The PDK used here is IHP SG13G2 with a modified .lib file: the timing, capacitance and power values were changed, while the .lef, .gds and wire RC files are unchanged. All results below are for the modified .lib, and differ from what the original PDK gives.

## config.mk

```make
export PLATFORM = ihp-sg13g2
export DESIGN_NAME = mem_arbiter
export DESIGN_NICKNAME = d
export VERILOG_FILES = /design/src/rtl/mem_arbiter.sv
export SDC_FILE = /design/constraint.sdc
export NUM_CORES = 1
export LEC_CHECK = 0
export BUFFER_PORTS_ARGS = -buffer_cell sg13g2_buf_2
export CAP_MARGIN = 20
export CORE_MARGIN = 20
export CORE_UTILIZATION = 46
export DETAILED_ROUTE_END_ITERATION = 10
export GPL_ROUTABILITY_DRIVEN = 0
export LIB_FILES = /design/modified/sg13g2_stdcell_typ_1p20V_25C.lib
export PLACE_DENSITY = 0.79
export SLEW_MARGIN = 20
export SYNTH_ARGS = -nofsm -noshare
export SYNTH_HDL_FRONTEND = slang
export SYNTH_SLANG_ARGS = --single-unit
```

## constraint.sdc

```tcl
create_clock -name clk -period 1.1 [get_ports clk]
set_input_delay 0.055 -clock clk [delete_from_list [all_inputs] [get_ports clk]]
set_output_delay 0.055 -clock clk [all_outputs]
set_load 0.005 [all_outputs]
```

## src/rtl/mem_arbiter.sv

```systemverilog
// Arbitrates a single-port unified memory between instruction fetch and data access.
// Data wins ties; a watchdog aborts accesses the memory never acknowledges.
module mem_arbiter #(
    parameter int AW      = 32,
    parameter int DW      = 32,
    parameter int TIMEOUT = 255
) (
    input  logic            clk,
    input  logic            rst,
    input  logic            i_req,
    input  logic [AW-1:0]   i_addr,
    output logic [DW-1:0]   i_rdata,
    output logic            i_ready,
    input  logic            d_req,
    input  logic            d_we,
    input  logic [DW/8-1:0] d_be,
    input  logic [AW-1:0]   d_addr,
    input  logic [DW-1:0]   d_wdata,
    output logic [DW-1:0]   d_rdata,
    output logic            d_ready,
    output logic            mem_req,
    output logic            mem_we,
    output logic [DW/8-1:0] mem_be,
    output logic [AW-1:0]   mem_addr,
    output logic [DW-1:0]   mem_wdata,
    input  logic [DW-1:0]   mem_rdata,
    input  logic            mem_ack,
    output logic            stall,
    output logic            err
);
    localparam int BW = DW / 8;
    localparam logic [15:0] TO_LAST = 16'(TIMEOUT - 1);

    typedef enum logic [1:0] {IDLE, I_ACC, D_ACC} state_t;

    state_t          state_q, state_d;
    logic [15:0]     cnt_q, cnt_d;
    logic            mem_req_q, mem_req_d;
    logic            mem_we_q, mem_we_d;
    logic [BW-1:0]   mem_be_q, mem_be_d;
    logic [AW-1:0]   mem_addr_q, mem_addr_d;
    logic [DW-1:0]   mem_wdata_q, mem_wdata_d;
    logic [DW-1:0]   i_rdata_q, i_rdata_d;
    logic [DW-1:0]   d_rdata_q, d_rdata_d;
    logic            i_ready_q, i_ready_d;
    logic            d_ready_q, d_ready_d;
    logic            err_q, err_d;

    logic grant_d, grant_i, in_acc, timeout_hit, done;

    // A port in its ready cycle is masked so its still-high req cannot re-grant.
    assign grant_d     = (state_q == IDLE) && d_req && !d_ready_q;
    assign grant_i     = (state_q == IDLE) && !grant_d && i_req && !i_ready_q;
    assign in_acc      = (state_q != IDLE);
    assign timeout_hit = in_acc && !mem_ack && (cnt_q == TO_LAST);
    assign done        = in_acc && (mem_ack || timeout_hit);

    always_ff @(posedge clk or negedge rst) begin
        if (!rst) begin
            state_q     <= IDLE;
            cnt_q       <= '0;
            mem_req_q   <= 1'b0;
            mem_we_q    <= 1'b0;
            mem_be_q    <= '0;
            mem_addr_q  <= '0;
            mem_wdata_q <= '0;
            i_rdata_q   <= '0;
            d_rdata_q   <= '0;
            i_ready_q   <= 1'b0;
            d_ready_q   <= 1'b0;
            err_q       <= 1'b0;
        end else begin
            state_q     <= state_d;
            cnt_q       <= cnt_d;
            mem_req_q   <= mem_req_d;
            mem_we_q    <= mem_we_d;
            mem_be_q    <= mem_be_d;
            mem_addr_q  <= mem_addr_d;
            mem_wdata_q <= mem_wdata_d;
            i_rdata_q   <= i_rdata_d;
            d_rdata_q   <= d_rdata_d;
            i_ready_q   <= i_ready_d;
            d_ready_q   <= d_ready_d;
            err_q       <= err_d;
        end
    end

    always_comb begin
        state_d = state_q;
        case (state_q)
            IDLE: begin
                if (grant_d)      state_d = D_ACC;
                else if (grant_i) state_d = I_ACC;
            end
            I_ACC, D_ACC: if (done) state_d = IDLE;
            default: state_d = IDLE;
        endcase
    end

    always_comb begin
        cnt_d       = cnt_q;
        mem_req_d   = mem_req_q;
        mem_we_d    = mem_we_q;
        mem_be_d    = mem_be_q;
        mem_addr_d  = mem_addr_q;
        mem_wdata_d = mem_wdata_q;
        i_rdata_d   = i_rdata_q;
        d_rdata_d   = d_rdata_q;
        i_ready_d   = 1'b0;
        d_ready_d   = 1'b0;
        err_d       = 1'b0;
        if (state_q == IDLE) begin
            cnt_d = '0;
            if (grant_d) begin
                mem_req_d   = 1'b1;
                mem_we_d    = d_we;
                mem_be_d    = d_be;
                mem_addr_d  = d_addr;
                mem_wdata_d = d_wdata;
            end else if (grant_i) begin
                mem_req_d   = 1'b1;
                mem_we_d    = 1'b0;
                mem_be_d    = '0;
                mem_addr_d  = i_addr;
                mem_wdata_d = '0;
            end
        end else if (done) begin
            // An ack arriving on the last watchdog cycle still counts as a normal completion.
            mem_req_d = 1'b0;
            err_d     = !mem_ack;
            if (state_q == D_ACC) begin
                d_ready_d = 1'b1;
                d_rdata_d = mem_ack ? mem_rdata : '0;
            end else begin
                i_ready_d = 1'b1;
                i_rdata_d = mem_ack ? mem_rdata : '0;
            end
        end else begin
            cnt_d = cnt_q + 16'd1;
        end
    end

    assign i_rdata   = i_rdata_q;
    assign i_ready   = i_ready_q;
    assign d_rdata   = d_rdata_q;
    assign d_ready   = d_ready_q;
    assign mem_req   = mem_req_q;
    assign mem_we    = mem_we_q;
    assign mem_be    = mem_be_q;
    assign mem_addr  = mem_addr_q;
    assign mem_wdata = mem_wdata_q;
    assign err       = err_q;
    assign stall     = (i_req & ~i_ready_q) | (d_req & ~d_ready_q);
endmodule
```

## ihp-sg13g2_excerpts/config.mk

```make
# Excerpt of ihp-sg13g2/config.mk
# A value set with ?= is a default, which the design's own settings replace.
export DONT_USE_CELLS += \
sg13g2_lgcp_1 \
sg13g2_sighold \
sg13g2_slgcp_1 \
sg13g2_dfrbp_2
export IO_PLACER_V ?= Metal2
export IO_PLACER_H ?= Metal3
export CORE_MARGIN ?= 17.5
export PLACE_DENSITY ?= 0.65
export MIN_ROUTING_LAYER    ?= Metal2
export MAX_ROUTING_LAYER    ?= Metal5
```

## ihp-sg13g2_excerpts/tech.lef

```lef
# Excerpt of ihp-sg13g2/lef/sg13g2_tech.lef
LAYER Metal1
  TYPE ROUTING ;
  DIRECTION HORIZONTAL ;
  PITCH 0.42 ;
  WIDTH 0.16 ;
END Metal1
LAYER Metal2
  TYPE ROUTING ;
  DIRECTION VERTICAL ;
  PITCH 0.48 ;
  WIDTH 0.20 ;
END Metal2
LAYER Metal3
  TYPE ROUTING ;
  DIRECTION HORIZONTAL ;
  PITCH 0.42 ;
  WIDTH 0.20 ;
END Metal3
LAYER Metal4
  TYPE ROUTING ;
  DIRECTION VERTICAL ;
  PITCH 0.48 ;
  WIDTH 0.20 ;
END Metal4
LAYER Metal5
  TYPE ROUTING ;
  DIRECTION HORIZONTAL ;
  PITCH 0.42 ;
  WIDTH 0.20 ;
END Metal5
# Excerpt of ihp-sg13g2/lef/sg13g2_stdcell.lef
SITE CoreSite
  CLASS CORE ;
  SIZE 0.48 BY 3.78 ;
END CoreSite
```

## ihp-sg13g2_excerpts/setRC.tcl

```tcl
# Excerpt of ihp-sg13g2/setRC.tcl
# Resistance in kohm and capacitance in pF, per um of wire. Final timing uses extracted values instead.
set_layer_rc -layer Metal2 -resistance 2.53519E-03 -capacitance 1.69121E-04
set_layer_rc -layer Metal3 -resistance 1.54329E-03 -capacitance 1.82832E-04
set_layer_rc -layer Metal4 -resistance 6.31424E-04 -capacitance 1.66454E-04
set_layer_rc -layer Metal5 -resistance 6.84051E-04 -capacitance 8.57431E-05
set_wire_rc -signal -resistance 2.07259E-03 -capacitance 1.73072E-04
set_wire_rc -clock -resistance 2.48603E-03 -capacitance 1.44812E-04
```

## ihp-sg13g2_excerpts/modified/cells.lib

```liberty
/* modified .lib (not the original values) */
/* An excerpt, not the whole library; the values are the modified ones that the flow read. It holds,
   for a selection of cell families, the type with the most instances after synthesis of run 1. It
   also covers part of the worst setup path after layout of run 1. Some of that path's arcs have
   their delay table, with only the index points near the path's slews and loads. Further tables are
   examples, with their first few index points only. Everything else is left out. */
/* /design/modified/sg13g2_stdcell_typ_1p20V_25C.lib (modified) */
library (sg13g2_stdcell_typ_1p20V_25C) {
  delay_model : table_lookup;
  capacitive_load_unit (1,pf);
  leakage_power_unit : "1pW";
  time_unit : "1ns";
  voltage_unit : "1V";
  input_threshold_pct_fall : 50;
  input_threshold_pct_rise : 50;
  nom_voltage : 1.2;
  output_threshold_pct_fall : 50;
  output_threshold_pct_rise : 50;
  slew_lower_threshold_pct_fall : 20;
  slew_lower_threshold_pct_rise : 20;
  slew_upper_threshold_pct_fall : 80;
  slew_upper_threshold_pct_rise : 80;
  power_lut_template (POWER_7x7ds1) {
    variable_1 : input_transition_time;
    variable_2 : total_output_net_capacitance;
  }
  lu_table_template (TIMING_DELAY_7x7ds1) {
    variable_1 : input_net_transition;
    variable_2 : total_output_net_capacitance;
  }
  power_lut_template (passive_POWER_7x1ds1) {
    variable_1 : input_transition_time;
  }
  cell (sg13g2_a21oi_1) {
    area : 9.072;
    cell_leakage_power : 93.8711;
    pin (Y) {
      direction : "output";
      function : "!((A1*A2)+B1)";
      timing () {
        related_pin : "A1";
        timing_sense : negative_unate;
        timing_type : combinational;
        cell_rise (TIMING_DELAY_7x7ds1) {
          index_1 ("0.0186, 0.0966, 0.174");
          index_2 ("0.001, 0.0234");
          values ( \
            "0.0417501, 0.159046", \
            "0.0646565, 0.187934", \
            "0.0771956, 0.212222" \
          );
        }
      }
    }
    pin (A1) {
      direction : "input";
      capacitance : 0.00277281;
    }
    pin (A2) {
      direction : "input";
      capacitance : 0.00280553;
    }
    pin (B1) {
      direction : "input";
      capacitance : 0.00264803;
    }
  }
  cell (sg13g2_and3_1) {
    area : 12.7008;
    cell_leakage_power : 134.929;
    pin (X) {
      direction : "output";
      function : "(A*B*C)";
      timing () {
        related_pin : "A";
        timing_sense : positive_unate;
        timing_type : combinational;
        cell_rise (TIMING_DELAY_7x7ds1) {
          index_1 ("0.0186, 0.0966, 0.174");
          index_2 ("0.001, 0.0234, 0.039");
          values ( \
            "0.0647283, 0.119166, 0.150819", \
            "0.087624, 0.142429, 0.17429", \
            "0.104291, 0.160201, 0.192078" \
          );
        }
      }
    }
    pin (A) {
      direction : "input";
      capacitance : 0.00233286;
    }
    pin (B) {
      direction : "input";
      capacitance : 0.00231326;
    }
    pin (C) {
      direction : "input";
      capacitance : 0.00232068;
    }
  }
  cell (sg13g2_buf_1) {
    area : 7.2576;
    cell_leakage_power : 55.1585;
    pin (X) {
      direction : "output";
      function : "A";
    }
    pin (A) {
      direction : "input";
      capacitance : 0.00294241;
    }
  }
  cell (sg13g2_buf_8) {
    area : 23.5872;
    pin (X) {
      direction : "output";
      function : "A";
      timing () {
        related_pin : "A";
        timing_sense : positive_unate;
        timing_type : combinational;
        cell_rise (TIMING_DELAY_7x7ds1) {
          index_1 ("0.0186, 0.0966, 0.174");
          index_2 ("0.001, 0.1872");
          values ( \
            "0.0458137, 0.105543", \
            "0.0768164, 0.13751", \
            "0.0969863, 0.15929" \
          );
        }
      }
    }
    pin (A) {
      direction : "input";
      capacitance : 0.0111355;
    }
  }
  cell (sg13g2_dfrbpq_1) {
    area : 48.9888;
    cell_leakage_power : 362.466;
    pin (Q) {
      direction : "output";
      function : "IQ";
      timing () {
        related_pin : "CLK";
        timing_sense : non_unate;
        timing_type : rising_edge;
        cell_fall (TIMING_DELAY_7x7ds1) {
          index_1 ("0.0186, 0.0966");
          index_2 ("0.001, 0.0234");
          values ( \
            "0.146571, 0.198662", \
            "0.182299, 0.23451" \
          );
        }
      }
    }
    pin (CLK) {
      direction : "input";
      capacitance : 0.00276968;
      internal_power () {
        rise_power (passive_POWER_7x1ds1) {
          index_1 ("0.0186, 0.0966, 0.174");
          values ( \
            "0.0162388, 0.0156709, 0.0157097" \
          );
        }
      }
    }
    pin (D) {
      direction : "input";
      capacitance : 0.00141962;
    }
    pin (RESET_B) {
      direction : "input";
      capacitance : 0.00508666;
    }
    ff (IQ,IQN) {
      clear : "RESET_B'";
      clocked_on : "CLK";
      next_state : "D";
    }
  }
  cell (sg13g2_inv_1) {
    area : 5.4432;
    cell_leakage_power : 34.6518;
    pin (Y) {
      direction : "output";
      function : "!(A)";
      timing () {
        related_pin : "A";
        timing_sense : negative_unate;
        timing_type : combinational;
        cell_rise (TIMING_DELAY_7x7ds1) {
          index_1 ("0.0186, 0.0966");
          index_2 ("0.001, 0.0234");
          values ( \
            "0.0168631, 0.0696155", \
            "0.0326634, 0.104451" \
          );
        }
      }
    }
    pin (A) {
      direction : "input";
      capacitance : 0.00255203;
    }
  }
  cell (sg13g2_mux2_1) {
    area : 18.144;
    cell_leakage_power : 182.291;
    pin (X) {
      direction : "output";
      function : "(!S*A0)+(S*A1)";
      timing () {
        related_pin : "A0";
        timing_sense : positive_unate;
        timing_type : combinational;
        cell_rise (TIMING_DELAY_7x7ds1) {
          index_1 ("0.0186, 0.0966, 0.174");
          index_2 ("0.001, 0.0234, 0.039");
          values ( \
            "0.0699862, 0.132546, 0.171869", \
            "0.101446, 0.1643, 0.203709", \
            "0.122854, 0.1865, 0.226035" \
          );
        }
      }
      internal_power () {
        related_pin : "S";
        rise_power (POWER_7x7ds1) {
          index_1 ("0.0186, 0.0966, 0.174");
          index_2 ("0.001, 0.0234");
          values ( \
            "0.010166, 0.0105923", \
            "0.0100637, 0.0104683", \
            "0.0100287, 0.0103541" \
          );
        }
      }
    }
    pin (A0) {
      direction : "input";
      capacitance : 0.00258591;
    }
    pin (A1) {
      direction : "input";
      capacitance : 0.00268269;
    }
    pin (S) {
      direction : "input";
      capacitance : 0.00469679;
    }
  }
  cell (sg13g2_nand2_1) {
    area : 7.2576;
    cell_leakage_power : 51.9972;
    pin (Y) {
      direction : "output";
      function : "!(A*B)";
    }
    pin (A) {
      direction : "input";
      capacitance : 0.00328996;
    }
    pin (B) {
      direction : "input";
      capacitance : 0.00339506;
    }
  }
  cell (sg13g2_nand3_1) {
    area : 9.072;
    pin (Y) {
      direction : "output";
      function : "!(A*B*C)";
      timing () {
        related_pin : "B";
        timing_sense : negative_unate;
        timing_type : combinational;
        cell_fall (TIMING_DELAY_7x7ds1) {
          index_1 ("0.0966, 0.174");
          index_2 ("0.001, 0.0234");
          values ( \
            "0.0721638, 0.202989", \
            "0.0877576, 0.231696" \
          );
        }
      }
    }
    pin (A) {
      direction : "input";
      capacitance : 0.00328294;
    }
    pin (B) {
      direction : "input";
      capacitance : 0.00343082;
    }
    pin (C) {
      direction : "input";
      capacitance : 0.00339625;
    }
  }
  cell (sg13g2_nor3_1) {
    area : 9.072;
    cell_leakage_power : 80.8215;
    pin (Y) {
      direction : "output";
      function : "!(A+B+C)";
    }
    pin (A) {
      direction : "input";
      capacitance : 0.0030712;
    }
    pin (B) {
      direction : "input";
      capacitance : 0.00308271;
    }
    pin (C) {
      direction : "input";
      capacitance : 0.00295674;
    }
  }
  cell (sg13g2_nor4_2) {
    area : 21.7728;
    pin (Y) {
      direction : "output";
      function : "!(A+B+C+D)";
      timing () {
        related_pin : "A";
        timing_sense : negative_unate;
        timing_type : combinational;
        cell_rise (TIMING_DELAY_7x7ds1) {
          index_1 ("0.0186, 0.0966, 0.174");
          index_2 ("0.001, 0.0468, 0.078");
          values ( \
            "0.118988, 0.413142, 0.610429", \
            "0.146226, 0.440968, 0.638963", \
            "0.164046, 0.46187, 0.660089" \
          );
        }
      }
    }
    pin (A) {
      direction : "input";
      capacitance : 0.00587406;
    }
    pin (B) {
      direction : "input";
      capacitance : 0.0058315;
    }
    pin (C) {
      direction : "input";
      capacitance : 0.0057855;
    }
    pin (D) {
      direction : "input";
      capacitance : 0.00564465;
    }
  }
  cell (sg13g2_o21ai_1) {
    area : 9.072;
    cell_leakage_power : 105.111;
    pin (Y) {
      direction : "output";
      function : "!((A1+A2)*B1)";
      timing () {
        related_pin : "A2";
        timing_sense : negative_unate;
        timing_type : combinational;
        cell_fall (TIMING_DELAY_7x7ds1) {
          index_1 ("0.0186, 0.0966");
          index_2 ("0.001, 0.0234, 0.039");
          values ( \
            "0.0408953, 0.13902, 0.205774", \
            "0.0650682, 0.175491, 0.243107" \
          );
        }
      }
      internal_power () {
        related_pin : "B1";
        rise_power (POWER_7x7ds1) {
          index_1 ("0.0186, 0.0966");
          index_2 ("0.001, 0.0234");
          values ( \
            "0.0027273, 0.00355435", \
            "0.00248032, 0.00317425" \
          );
        }
      }
    }
    pin (A1) {
      direction : "input";
      capacitance : 0.00343898;
    }
    pin (A2) {
      direction : "input";
      capacitance : 0.00340741;
    }
    pin (B1) {
      direction : "input";
      capacitance : 0.00327382;
    }
  }
  cell (sg13g2_or3_1) {
    area : 12.7008;
    cell_leakage_power : 86.5653;
    pin (X) {
      direction : "output";
      function : "(A+B+C)";
      timing () {
        related_pin : "A";
        timing_sense : positive_unate;
        timing_type : combinational;
        cell_rise (TIMING_DELAY_7x7ds1) {
          index_1 ("0.0186, 0.0966");
          index_2 ("0.001, 0.0234, 0.039");
          values ( \
            "0.050354, 0.103114, 0.137207", \
            "0.0822448, 0.135312, 0.169375" \
          );
        }
      }
    }
    pin (A) {
      direction : "input";
      capacitance : 0.00236075;
    }
    pin (B) {
      direction : "input";
      capacitance : 0.00230014;
    }
    pin (C) {
      direction : "input";
      capacitance : 0.0021868;
    }
  }
  cell (sg13g2_xor2_1) {
    area : 14.5152;
    cell_leakage_power : 136.765;
    pin (X) {
      direction : "output";
      function : "(A^B)";
      timing () {
        related_pin : "A";
        timing_sense : non_unate;
        timing_type : combinational;
        cell_rise (TIMING_DELAY_7x7ds1) {
          index_1 ("0.0186, 0.0966");
          index_2 ("0.001, 0.0234, 0.039");
          values ( \
            "0.046981, 0.152534, 0.224826", \
            "0.0698717, 0.179014, 0.251542" \
          );
        }
      }
    }
    pin (A) {
      direction : "input";
      capacitance : 0.00557291;
    }
    pin (B) {
      direction : "input";
      capacitance : 0.00498154;
    }
  }
}
```

(results with the modified .lib)
* Use of the excerpt's cells after synthesis of run 1
Cells by type:
- dfrbpq_1 | number 155, area of all instances 7593.3 sq um
- inv_1 | number 138, area of all instances 751.2 sq um
- o21ai_1 | number 115, area of all instances 1043.3 sq um
- a21oi_1 | number 72, area of all instances 653.2 sq um
- nor3_1 | number 65, area of all instances 589.7 sq um
- mux2_1 | number 64, area of all instances 1161.2 sq um
- nand2_1 | number 44, area of all instances 319.3 sq um
- buf_1 | number 37, area of all instances 268.5 sq um
- xor2_1 | number 7, area of all instances 101.6 sq um
- nand3_1 | number 5, area of all instances 45.4 sq um
- buf_8 | number 4, area of all instances 94.3 sq um
- or3_1 | number 4, area of all instances 50.8 sq um
- and3_1 | number 3, area of all instances 38.1 sq um
- nor4_2 | number 1, area of all instances 21.8 sq um
- types not in the excerpt (13) | number 50, area of all instances 607.8 sq um
- all cells | number 764, area of all instances 13339.5 sq um

* Slew, load and delay along the final worst setup path of run 1
Loads are pin plus wire capacitance. Wire resistance can move a delay away from a plain table lookup.
Launch: kind reg-to-reg, launch clock arrival 0.3224 ns
Arcs:
- dfrbpq_1 | pins CLK to Q, edge in and out rise to fall, input wire delay 0.0000 ns, input slew 0.0196 ns, fanout 2, load 0.0111 pF, arc delay 0.1706 ns, arrival at the output 0.4930 ns
- nor4_2 | pins A to Y, edge in and out fall to rise, input wire delay 0.0001 ns, input slew 0.0405 ns, fanout 1, load 0.0072 pF, arc delay 0.1662 ns, arrival at the output 0.6593 ns
- nand3_1 | pins B to Y, edge in and out rise to fall, input wire delay 0.0001 ns, input slew 0.1292 ns, fanout 2, load 0.0089 pF, arc delay 0.1267 ns, arrival at the output 0.7861 ns
- o21ai_1 | pins A1 to Y, edge in and out fall to rise, input wire delay 0.0001 ns, input slew 0.0942 ns, fanout 1, load 0.0040 pF, arc delay 0.1209 ns, arrival at the output 0.9071 ns
- buf_2 | pins A to X, edge in and out rise to rise, input wire delay 0.0000 ns, input slew 0.0851 ns, fanout 2, load 0.0229 pF, arc delay 0.0997 ns, arrival at the output 1.0068 ns
- buf_8 | pins A to X, edge in and out rise to rise, input wire delay 0.0005 ns, input slew 0.0474 ns, fanout 8, load 0.0584 pF, arc delay 0.0754 ns, arrival at the output 1.0827 ns
- buf_4 | pins A to X, edge in and out rise to rise, input wire delay 0.0005 ns, input slew 0.0342 ns, fanout 7, load 0.0360 pF, arc delay 0.0883 ns, arrival at the output 1.1715 ns
- o21ai_1 | pins A2 to Y, edge in and out rise to fall, input wire delay 0.0004 ns, input slew 0.0420 ns, fanout 1, load 0.0082 pF, arc delay 0.0809 ns, arrival at the output 1.2527 ns
End of the path: data arrival time 1.2528 ns, data required time 1.2984 ns, path slack 0.0456 ns

(results with the modified .lib)
==> results of run 1 <==
## final cells by class
class	count	area [sq um]
Sequential cell	155	7595
Clock buffer	54	1540
Multi-Input combinational cell	416	4387
Fill cell	1151	8315
Timing Repair Buffer	525	5672
Inverter	138	751.2
## flip-flops by register name, indices dropped and copies added (netlist names)
name / count
mem_we: 1
state_q: 2
d_ready: 1
i_rdata: 32
err: 1
mem_wdata: 32
mem_addr: 32
mem_be: 4
d_rdata: 32
i_ready: 1
mem_req: 1
cnt_q: 16
## layer usage
metal   vias up  GRT usage
Metal3      331     0.1365
Metal1     3680          -
Metal2     3542     0.3132
Metal4        0    0.01496
Metal5        -          0
## per-stage QoR
stage	instances	total power [mW]
2_1_floorplan	764	20.39
3_3_place_gp	1101	23.88
3_5_place_dp	1102	24.10
4_1_cts	1280	31.45
5_1_grt	1288	32.80
6_report	1288	31.67
## worst max-delay path, delay by kind of cell (launching register included)
family	cells	cell delay (ps)
AOI/OAI and AO/OA	2	200
buffers and inverters	3	270
DFF	1	170
and+or+nand+nor	2	300
## synth_stat cells (all sizes together)
library cell and n:
a21oi 72, and2 3, and3 3, and4 2, buf 53, dfrbpq 155
dlygate4sd2 2, inv 138, mux2 64, nand2 44, nand2b 3, nand3 5
nand3b 2, nand4 6, nor2 12, nor2b 4, nor3 65, nor4 1
o21ai 115, or3 4, or4 2, xnor2 2, xor2 7
## repair_timing
item,4_1_cts,5_1_grt
hold buffers,124,3
resized for setup,6,17
pin swaps,1,3
setup buffers,1,5
hold endpoints to repair,130,2
setup endpoints to repair,52,102
cloned,0,0
## worst paths after layout
kind / startpoint / to / slack (ps) / depth (start not counted)
max in group asynchronous: rst / mem_be[3]$_DFFE_PN0P_ / 700 / 3
min: d_addr[22] / mem_addr[22]$_DFFE_PN0P_ / 20 / 3
min reg2reg: mem_wdata[27]$_DFFE_PN0P_ / mem_wdata[27]$_DFFE_PN0P_ / 270 / 2
max: cnt_q[11]$_DFFE_PN0P_ / d_rdata[3]$_DFFE_PN0P_ / 50 / 7
max reg2reg: cnt_q[11]$_DFFE_PN0P_ / d_rdata[3]$_DFFE_PN0P_ / 50 / 7
min in group asynchronous: rst / mem_wdata[5]$_DFFE_PN0P_ / 90 / 2
## kinds of logic (layout without fill, tap and decap cells)
logic type	Yosys count	count (layout)	synth area share
buf+inv	193	717	0.1024
xor+xnor	9	9	0.009793
flops	155	155	0.5692
simple gates	156	156	0.1043
compound gates	187	187	0.1272
mux	64	64	0.08705
## power by group through the flow
stage / logic, mW / clock network (mW) / registers (mW)
after floorplan: 3.48 / 0 / 16.9
after global placement: 6.77 / 0 / 17.1
after detailed placement: 6.93 / 0 / 17.2
after CTS: 7.27 / 7.06 / 17.1
after global routing: 8.08 / 7.34 / 17.4
final: 7.42 / 7.09 / 17.2
==> flow_metrics.tcl, run 1 <==
set metrics [dict create \
    critical_path_class "flip-flop to flip-flop" \
    final_area_sq_um 19950 \
    syn_avg_cell_area_sq_um 17.46 \
    drive_above_1_share 0.2880 \
    hpwl_um 25760 \
    start_util 0.4720 \
    dieArea_sq_um 44220 \
    area_growth_pct 49.52 \
    synth_area_leaders "dfrbpq_1 57%, mux2_1 8.7%, o21ai_1 7.8%" \
    grt_pass1_wl_um 55270 \
    worst_pin_slew_ps 207.0 \
    dp_slack_ps -55.63 \
    swShare 0.2064 \
    ir_drop_v 0.02857 \
    metal4_length_um 2966 \
    worstSkewPairLatency_ps 330 \
    synth_warnings 1 \
    coreArea_sq_um 28260 \
    ant_nets 0 \
    final_common_cell "buf_2" \
    period_share 0.9586 \
    synth-seq-cells 155 \
    clk_pin_slew_worst_paths_ps 20 \
    cts.htree.levels 5 \
    drt_wl_total_um 37790 \
    violations "max-fanout violations" \
    synth_cell_types 27 \
    whs_ps 21.57 \
    port_buffers 275 \
    netlist_area_sq_um 13340 \
    switchingPower_mw 6.537 \
    cts_inserted_buffers 49 \
    p_leak_nw 587.1 \
    slew_headroom 0.9174 \
    setup_violations 0 \
    num_rows 44 \
    cp_max_fo 8 \
    grt_max_degree 17 \
    rsz0062_at_grt "false" \
    cp_slowest_cell "dfrbpq_1" \
    synthesis.nets 902 \
    cp.required_ps 1300 \
    sequentialPowerShare 0.542 \
    dpl_cell_area_sq_um 16210 \
    tns_ps 0 \
    antennaDiodeCount 0 \
    post_drt_via_cell_ratio 5.864 \
    internal_power_mw 25.13 \
    synth_top_area_cell "dfrbpq_1" \
    crit_top_cell "o21ai_1" \
    timing.final.ws_setup_ps 45.59 \
    wl_metal2_um 21700 \
    ctsLongestPathBuffers 3 \
    overflow 0 \
    cts.sinks 155 \
    ys_seq_area_frac 0.5692 \
    worst_hold_path_type "input port to flip-flop" \
    outcome "finished with violations" \
    drv_fanout 1 \
    cp-start-kind "flip-flop" \
    maxCapViolations 0 \
    dr.pass1.iters 4 \
    cpPeakStageDelay_ps 170 \
    pwr-share-clk 0.224 \
    wl_metal3_um 13120 \
    post-route-min-period_ps 1054 \
    syn_inst 764 \
    most-common-layout-cells "302 x buf_2, 154 x dfrbpq_1, 138 x inv_1, 127 x dlygate4sd3_1, 115 x o21ai_1" \
    cts_tree "built" \
    track_usage 0.1104 \
    dr_total_vias 7553 \
    die_y_um 210.3 \
    pwr-share-comb 0.234 \
    die_x_um 210.3 \
    cts_root_buffer "buf_8" \
    slew_viol_final 0 \
    cp_cell_sequence "nor4_2 -> nand3_1 -> o21ai_1 -> buf_2 -> buf_8 -> buf_4 -> o21ai_1" \
    n_tap_cell 0 \
    grt_pass1_vias 7412 \
    timing.final.hold_violations 0 \
    io_pins 276 \
    antenna_found_initial 0 \
    crit_path_end_kind "flip-flop" \
    synth_top_area_frac 0.5692 \
    routedWlPerCell_um 29.34 \
    cp_data_arrival_time_ps 1250 \
    fin_util 0.7058 \
    top_layer_used "Metal4" \
    drtIter0Drc 587 \
    nets 1423 \
    drc_errors 0 \
    fin_skew_ps 9.193 \
    fmax_mhz 948.4 \
    p_per_area_nw_per_um2 1588 \
]
No activity file was read; power rests on OpenSTA's default activity.
==> run 2, diff against run 1 <==
Settings changed: CORE_UTILIZATION 46 to 45, PLACE_DENSITY 0.79 to 0.77.
Clock period 1.1 ns to 0.9 ns, I/O delays scaled along.
(results with the modified .lib)
==> run 2 against run 1 <==
Compared with the run above:
- the run ends with max-fanout violations, negative setup slack unresolved
- register-to-register slack lost 360 ps
- sequential cell count is the same
- global-route usage increased by 0.90 points
- hold slack better by 160 ps
- sequential power increased by 23%
- critical path depth is the same
- clock power increased by 23%
- utilization increased by 5.4 points
- largest cell class unchanged
==> flow_metrics.tcl, run 2 (same netlist as run 1, synthesis figures left out) <==
set metrics [dict create \
    dr_total_vias 8239 \
    timing.final.hold_violations 0 \
    num-fill-cells 1018 \
    routedWlPerCell_um 32.97 \
    antennaDiodeCount 0 \
    io_pins 276 \
    outcome "finished with violations" \
    metal4_length_um 5270 \
    grt_pass1_wl_um 59880 \
    critical_path_class "flip-flop to flip-flop" \
    multi_input_area_sq_um 4534 \
    clk_pin_slew_worst_paths_ps 20 \
    post-route-min-period_ps 1214 \
    wl_metal2_um 24420 \
    cp_slowest_cell "nor4_2" \
    violations "max-fanout violations, negative setup slack" \
    crit_path_end_kind "flip-flop" \
    drtIter0Drc 515 \
    p_leak_nw 530.4 \
    cts_root_buffer "buf_8" \
    cts_tree "built" \
    p_per_area_nw_per_um2 1915 \
    dr.pass1.iters 4 \
    fmax_mhz 823.6 \
    ctsLongestPathBuffers 3 \
    slew_headroom 0.9157 \
    cp.buffers_inverters 3 \
    num_rows 44 \
    grt_pass1_vias 7648 \
    final_cells 1359 \
    timing.final.ws_setup_ps -314.2 \
    worst_hold_path_type "input port to flip-flop" \
    nets 1494 \
    cp_data_arrival_time_ps 1420 \
    antenna_found_initial 0 \
    track_usage 0.1194 \
    overflow 0 \
    cts_inserted_buffers 49 \
    die_x_um 212.2 \
    fin_skew_ps 8.081 \
    ant_nets 0 \
    cts.sinks 155 \
    dp_slack_ps -212.7 \
    n_tap_cell 0 \
    dp_cells 1143 \
    drt_wl_total_um 44810 \
    drv_fanout 1 \
    die_y_um 212.2 \
    drive_above_1_share 0.3422 \
    crit_top_cell "o21ai_1" \
    port_buffers 275 \
    post_drt_via_cell_ratio 6.063 \
    cp.required_ps 1100 \
    cp-start-kind "flip-flop" \
    setup_violations 143 \
    area_growth_pct 62.74 \
    critPathTopFamily "simple AND/OR/NAND/NOR gates" \
    cp_max_fo 8 \
    coreArea_sq_um 28580 \
    start_util 0.4667 \
    worstSkewPairLatency_ps 330 \
    cpPeakStageDelay_ps 210 \
    hpwl_um 26200 \
    register_area_sq_um 7606 \
    wl_metal3_um 15110 \
    dieArea_sq_um 45020 \
    ir_drop_v 0.06401 \
    grt_max_degree 17 \
    cts.htree.levels 5 \
    drc_errors 0 \
    maxCapViolations 0 \
    most-common-layout-cells "307 x buf_2, 148 x dfrbpq_1, 138 x inv_1, 136 x dlygate4sd3_1, 115 x o21ai_1" \
    cp_cell_sequence "nor4_2 -> nand3_1 -> o21ai_1 -> buf_4 -> buf_8 -> buf_16 -> o21ai_1" \
    worst_pin_slew_ps 211.4 \
    final_common_cell "buf_2" \
    period_share 1.349 \
    slew_viol_final 0 \
    rsz0062_at_grt "true" \
    p_total_mw 41.57 \
]
[run 2: metal layers]
metal / track usage / up-vias / part of all wire
Metal1: - / 3826 / -
Metal2: 0.3374 / 3874 / 0.54
Metal3: 0.1426 / 533 / 0.34
Metal4: 0.02368 / 6 / 0.12
Metal5: 0 / - / 0.00016
[run 2: metrics by stage]
stage          setup TNS [ps]    util  hold slack [ps]  cell area, sq um
2_1_floorplan           -8123       -            103.7             13350
3_3_place_gp           -13400  0.5884            201.7             16820
3_5_place_dp           -16750  0.5889            206.1             16830
4_1_cts                -10040  0.7336            120.9             20970
5_1_grt                -29490  0.7596            190.8             21710
6_report               -21810  0.7596            180.8             21710
[run 2: power breakdown]
group | internal, mW | switching [mW]
logic | 6.78 | 4.83
clock network | 6.03 | 2.70
registers | 19.6 | 1.62
[run 2: path summary, 6_finish.rpt]
kind / start / slack, ps / depth (start not counted) / to
worst max-delay path: cnt_q[12]$_DFFE_PN0P_ / -310 / 7 / d_rdata[7]$_DFFE_PN0P_
worst min-delay path: d_req / 180 / 6 / mem_wdata[14]$_DFFE_PN0P_
worst max register to register: cnt_q[12]$_DFFE_PN0P_ / -310 / 7 / d_rdata[7]$_DFFE_PN0P_
worst min register to register: state_q[1]$_DFFE_PN0P_ / 260 / 1 / state_q[0]$_DFFE_PN0P_
max in group asynchronous: rst / 280 / 5 / mem_addr[23]$_DFFE_PN0P_
min in group asynchronous: rst / 300 / 3 / mem_wdata[18]$_DFFE_PN0P_
[run 2: final cells by class]
type | count | area share
Timing Repair Buffer | 596 | 0.3352
Inverter | 138 | 0.03460
Sequential cell | 155 | 0.3504
Multi-Input combinational cell | 416 | 0.2089
Clock buffer | 54 | 0.07096
[run 2: timing repair]
action,4_1_cts,5_1_grt
setup buffers,10,23
endpoints found under the hold margin,138,0
cloned,0,0
setup endpoints to repair,148,152
pin swaps,24,17
resized for setup,35,83
hold buffers,136,0
[run 2: worst min-delay path, stage by stage]
cell and delay, ps:
buf_2 50, nor2b_2 110, buf_2 90, nand2_2 50, buf_8 70, o21ai_1 50
==> run 3, diff against run 2 <==
Settings changed: CORE_ASPECT_RATIO set to 2.
(results with the modified .lib)
==> run 3 against run 2 <==
Compared with the run above:
- the flow still finishes with violations (max-fanout violations, negative setup slack)
- hold slack worse by 160 ps
- sequential cell count unchanged
- sequential share of layout area up 0.33 points
- setup slack better by 80 ps
- critical endpoint is now i_rdata[16]$_DFFE_PN0P_
- highest routed layer is now Metal4
==> flow_metrics.tcl, run 3 (same netlist as run 1, synthesis figures left out) <==
set metrics [dict create \
    die_x_um 161.7 \
    cp_data_arrival_time_ps 1350 \
    final_area_sq_um 21500 \
    dr_total_vias 7845 \
    crit_path_end_kind "flip-flop" \
    pwr-share-clk 0.212 \
    nets 1478 \
    coreArea_sq_um 28920 \
    cp_slowest_cell "o21ai_1" \
    routedWlPerCell_um 31.41 \
    sequentialPowerShare 0.511 \
    drt_wl_total_um 42190 \
    critical_path_class "flip-flop to flip-flop" \
    drc_errors 0 \
    fin_skew_ps 9.782 \
    cp_cell_sequence "or4_1 -> or4_1 -> o21ai_1 -> buf_4 -> buf_1 -> buf_8 -> o21ai_1" \
    switchingPower_mw 8.982 \
    die_y_um 283.5 \
    io_pins 276 \
    ir_drop_v 0.02782 \
    grt_max_degree 17 \
    final_cells 1343 \
    slew_viol_final 0 \
    rsz0062_at_grt "true" \
    cts_tree "built" \
    maxCapViolations 0 \
    worstSkewPairLatency_ps 330 \
    cts.htree.levels 5 \
    p_per_area_nw_per_um2 1926 \
    hold_depth 3 \
    violations "max-fanout violations, negative setup slack" \
    cpPeakStageDelay_ps 170 \
    worst_pin_slew_ps 185.7 \
    period_share 1.260 \
    post_drt_via_cell_ratio 5.841 \
    dpl_cell_area_sq_um 16840 \
    fin_util 0.7434 \
    drive_above_1_share 0.3500 \
    timing.final.ws_setup_ps -233.8 \
    ctsLongestPathBuffers 3 \
    hpwl_um 25290 \
    start_util 0.4613 \
    area_growth_pct 61.17 \
    cts.sinks 155 \
    worst_hold_path_type "input port to flip-flop" \
    cp_max_fo 7 \
    antennaDiodeCount 0 \
    outcome "finished with violations" \
    setup_violations 146 \
    cp-start-kind "flip-flop" \
    slew_headroom 0.9259 \
    internal_power_mw 32.42 \
    drv_fanout 1 \
    dr.pass1.iters 4 \
    timing.final.hold_violations 0 \
    reg2reg_to "i_rdata[16]$_DFFE_PN0P_" \
    cts_root_buffer "buf_8" \
    pwr-share-comb 0.278 \
    num_rows 63 \
    grt_pass1_vias 7512 \
    drtIter0Drc 487 \
    dp_cells 1131 \
    grt_pass1_wl_um 58150 \
    final_common_cell "buf_2" \
    port_buffers 275 \
    post-route-min-period_ps 1134 \
    cts_inserted_buffers 49 \
    min_to "mem_addr[17]$_DFFE_PN0P_" \
    ant_nets 0 \
    worstHoldStart "i_addr[17]" \
    dp_slack_ps -212.5 \
    p_leak_nw 558.2 \
    antenna_found_initial 0 \
    fmax_mhz 882.0 \
    cp.required_ps 1110 \
    reg2reg_slack_ps -230 \
    most-common-layout-cells "313 x buf_2, 150 x dfrbpq_1, 138 x inv_1, 134 x dlygate4sd3_1, 115 x o21ai_1" \
    swShare 0.2170 \
    track_usage 0.1133 \
    rr_startpoint "cnt_q[8]$_DFFE_PN0P_" \
    overflow 0 \
    reg2reg_depth 7 \
    n_tap_cell 0 \
    dieArea_sq_um 45850 \
    clk_pin_slew_worst_paths_ps 20 \
]
[run 3: cell types whose count changed in the layout (fill, tap and decap cells not counted), sizes merged]
cell	change
buf	-14
dlygate4sd3	-2
[run 3: area by class of cell]
| type | count | area, sq um |
|---|---|---|
| Sequential cell | 155 | 7602 |
| Fill cell | 1071 | 7421 |
| Timing Repair Buffer | 580 | 7080 |
| Multi-Input combinational cell | 416 | 4525 |
| Clock buffer | 54 | 1540 |
| Inverter | 138 | 751.2 |
[run 3: power groups by stage]
stage          combinational, mW  clock (mW)  sequential (mW)
6_report                    11.5        8.76             21.1
5_1_grt                     12.3        9.11             21.3
4_1_cts                     9.78        8.73             20.9
3_5_place_dp                9.10           0             20.9
3_3_place_gp                8.92           0             20.8
2_1_floorplan               4.28           0             20.7
[run 3: critical path: cells and delay by family (launching register included)]
kind,cells,cell delay (ps)
simple gates,2,310
buf+inv,3,320
compound gates,2,230
flops,1,160
[run 3: per-layer routing]
| layer | wire length (um) | track usage |
|---|---|---|
| Metal5 | 0 | 0 |
| Metal4 | 2048 | 0.005393 |
| Metal3 | 17970 | 0.1679 |
| Metal2 | 22170 | 0.2946 |
[run 3: repair_timing]
action,4_1_cts,5_1_grt
endpoints found under the setup margin,146,152
gates resized for setup,30,78
setup buffers,14,16
pin swaps,16,16
hold buffers,132,2
hold endpoints to repair,134,1
[run 3: how the worst max path moves through the flow]
stage                              start                       to  slack (ps)  cells past startpoint
floorplan           cnt_q[8]$_DFFE_PN0P_        i_ready$_DFF_PN0_        -160                      8
global placement    cnt_q[8]$_DFFE_PN0P_   d_rdata[9]$_DFFE_PN0P_        -190                      7
detailed placement  cnt_q[8]$_DFFE_PN0P_  i_rdata[31]$_DFFE_PN0P_        -210                      6
CTS                 cnt_q[8]$_DFFE_PN0P_  i_rdata[31]$_DFFE_PN0P_        -180                      6
global route        cnt_q[8]$_DFFE_PN0P_  i_rdata[31]$_DFFE_PN0P_        -260                      6
finish              cnt_q[8]$_DFFE_PN0P_  i_rdata[16]$_DFFE_PN0P_        -230                      7
[run 3: through the flow]
step / hold slack (ps) / setup TNS (ps) / total power [mW]
floorplan: 103.7 / -8123 / 24.95
global placement: 201.4 / -15220 / 29.75
detailed placement: 204.4 / -19280 / 30.01
CTS: 0.3218 / -9355 / 39.38
global route: 0.3623 / -21640 / 42.72
finish: 16.26 / -16970 / 41.40
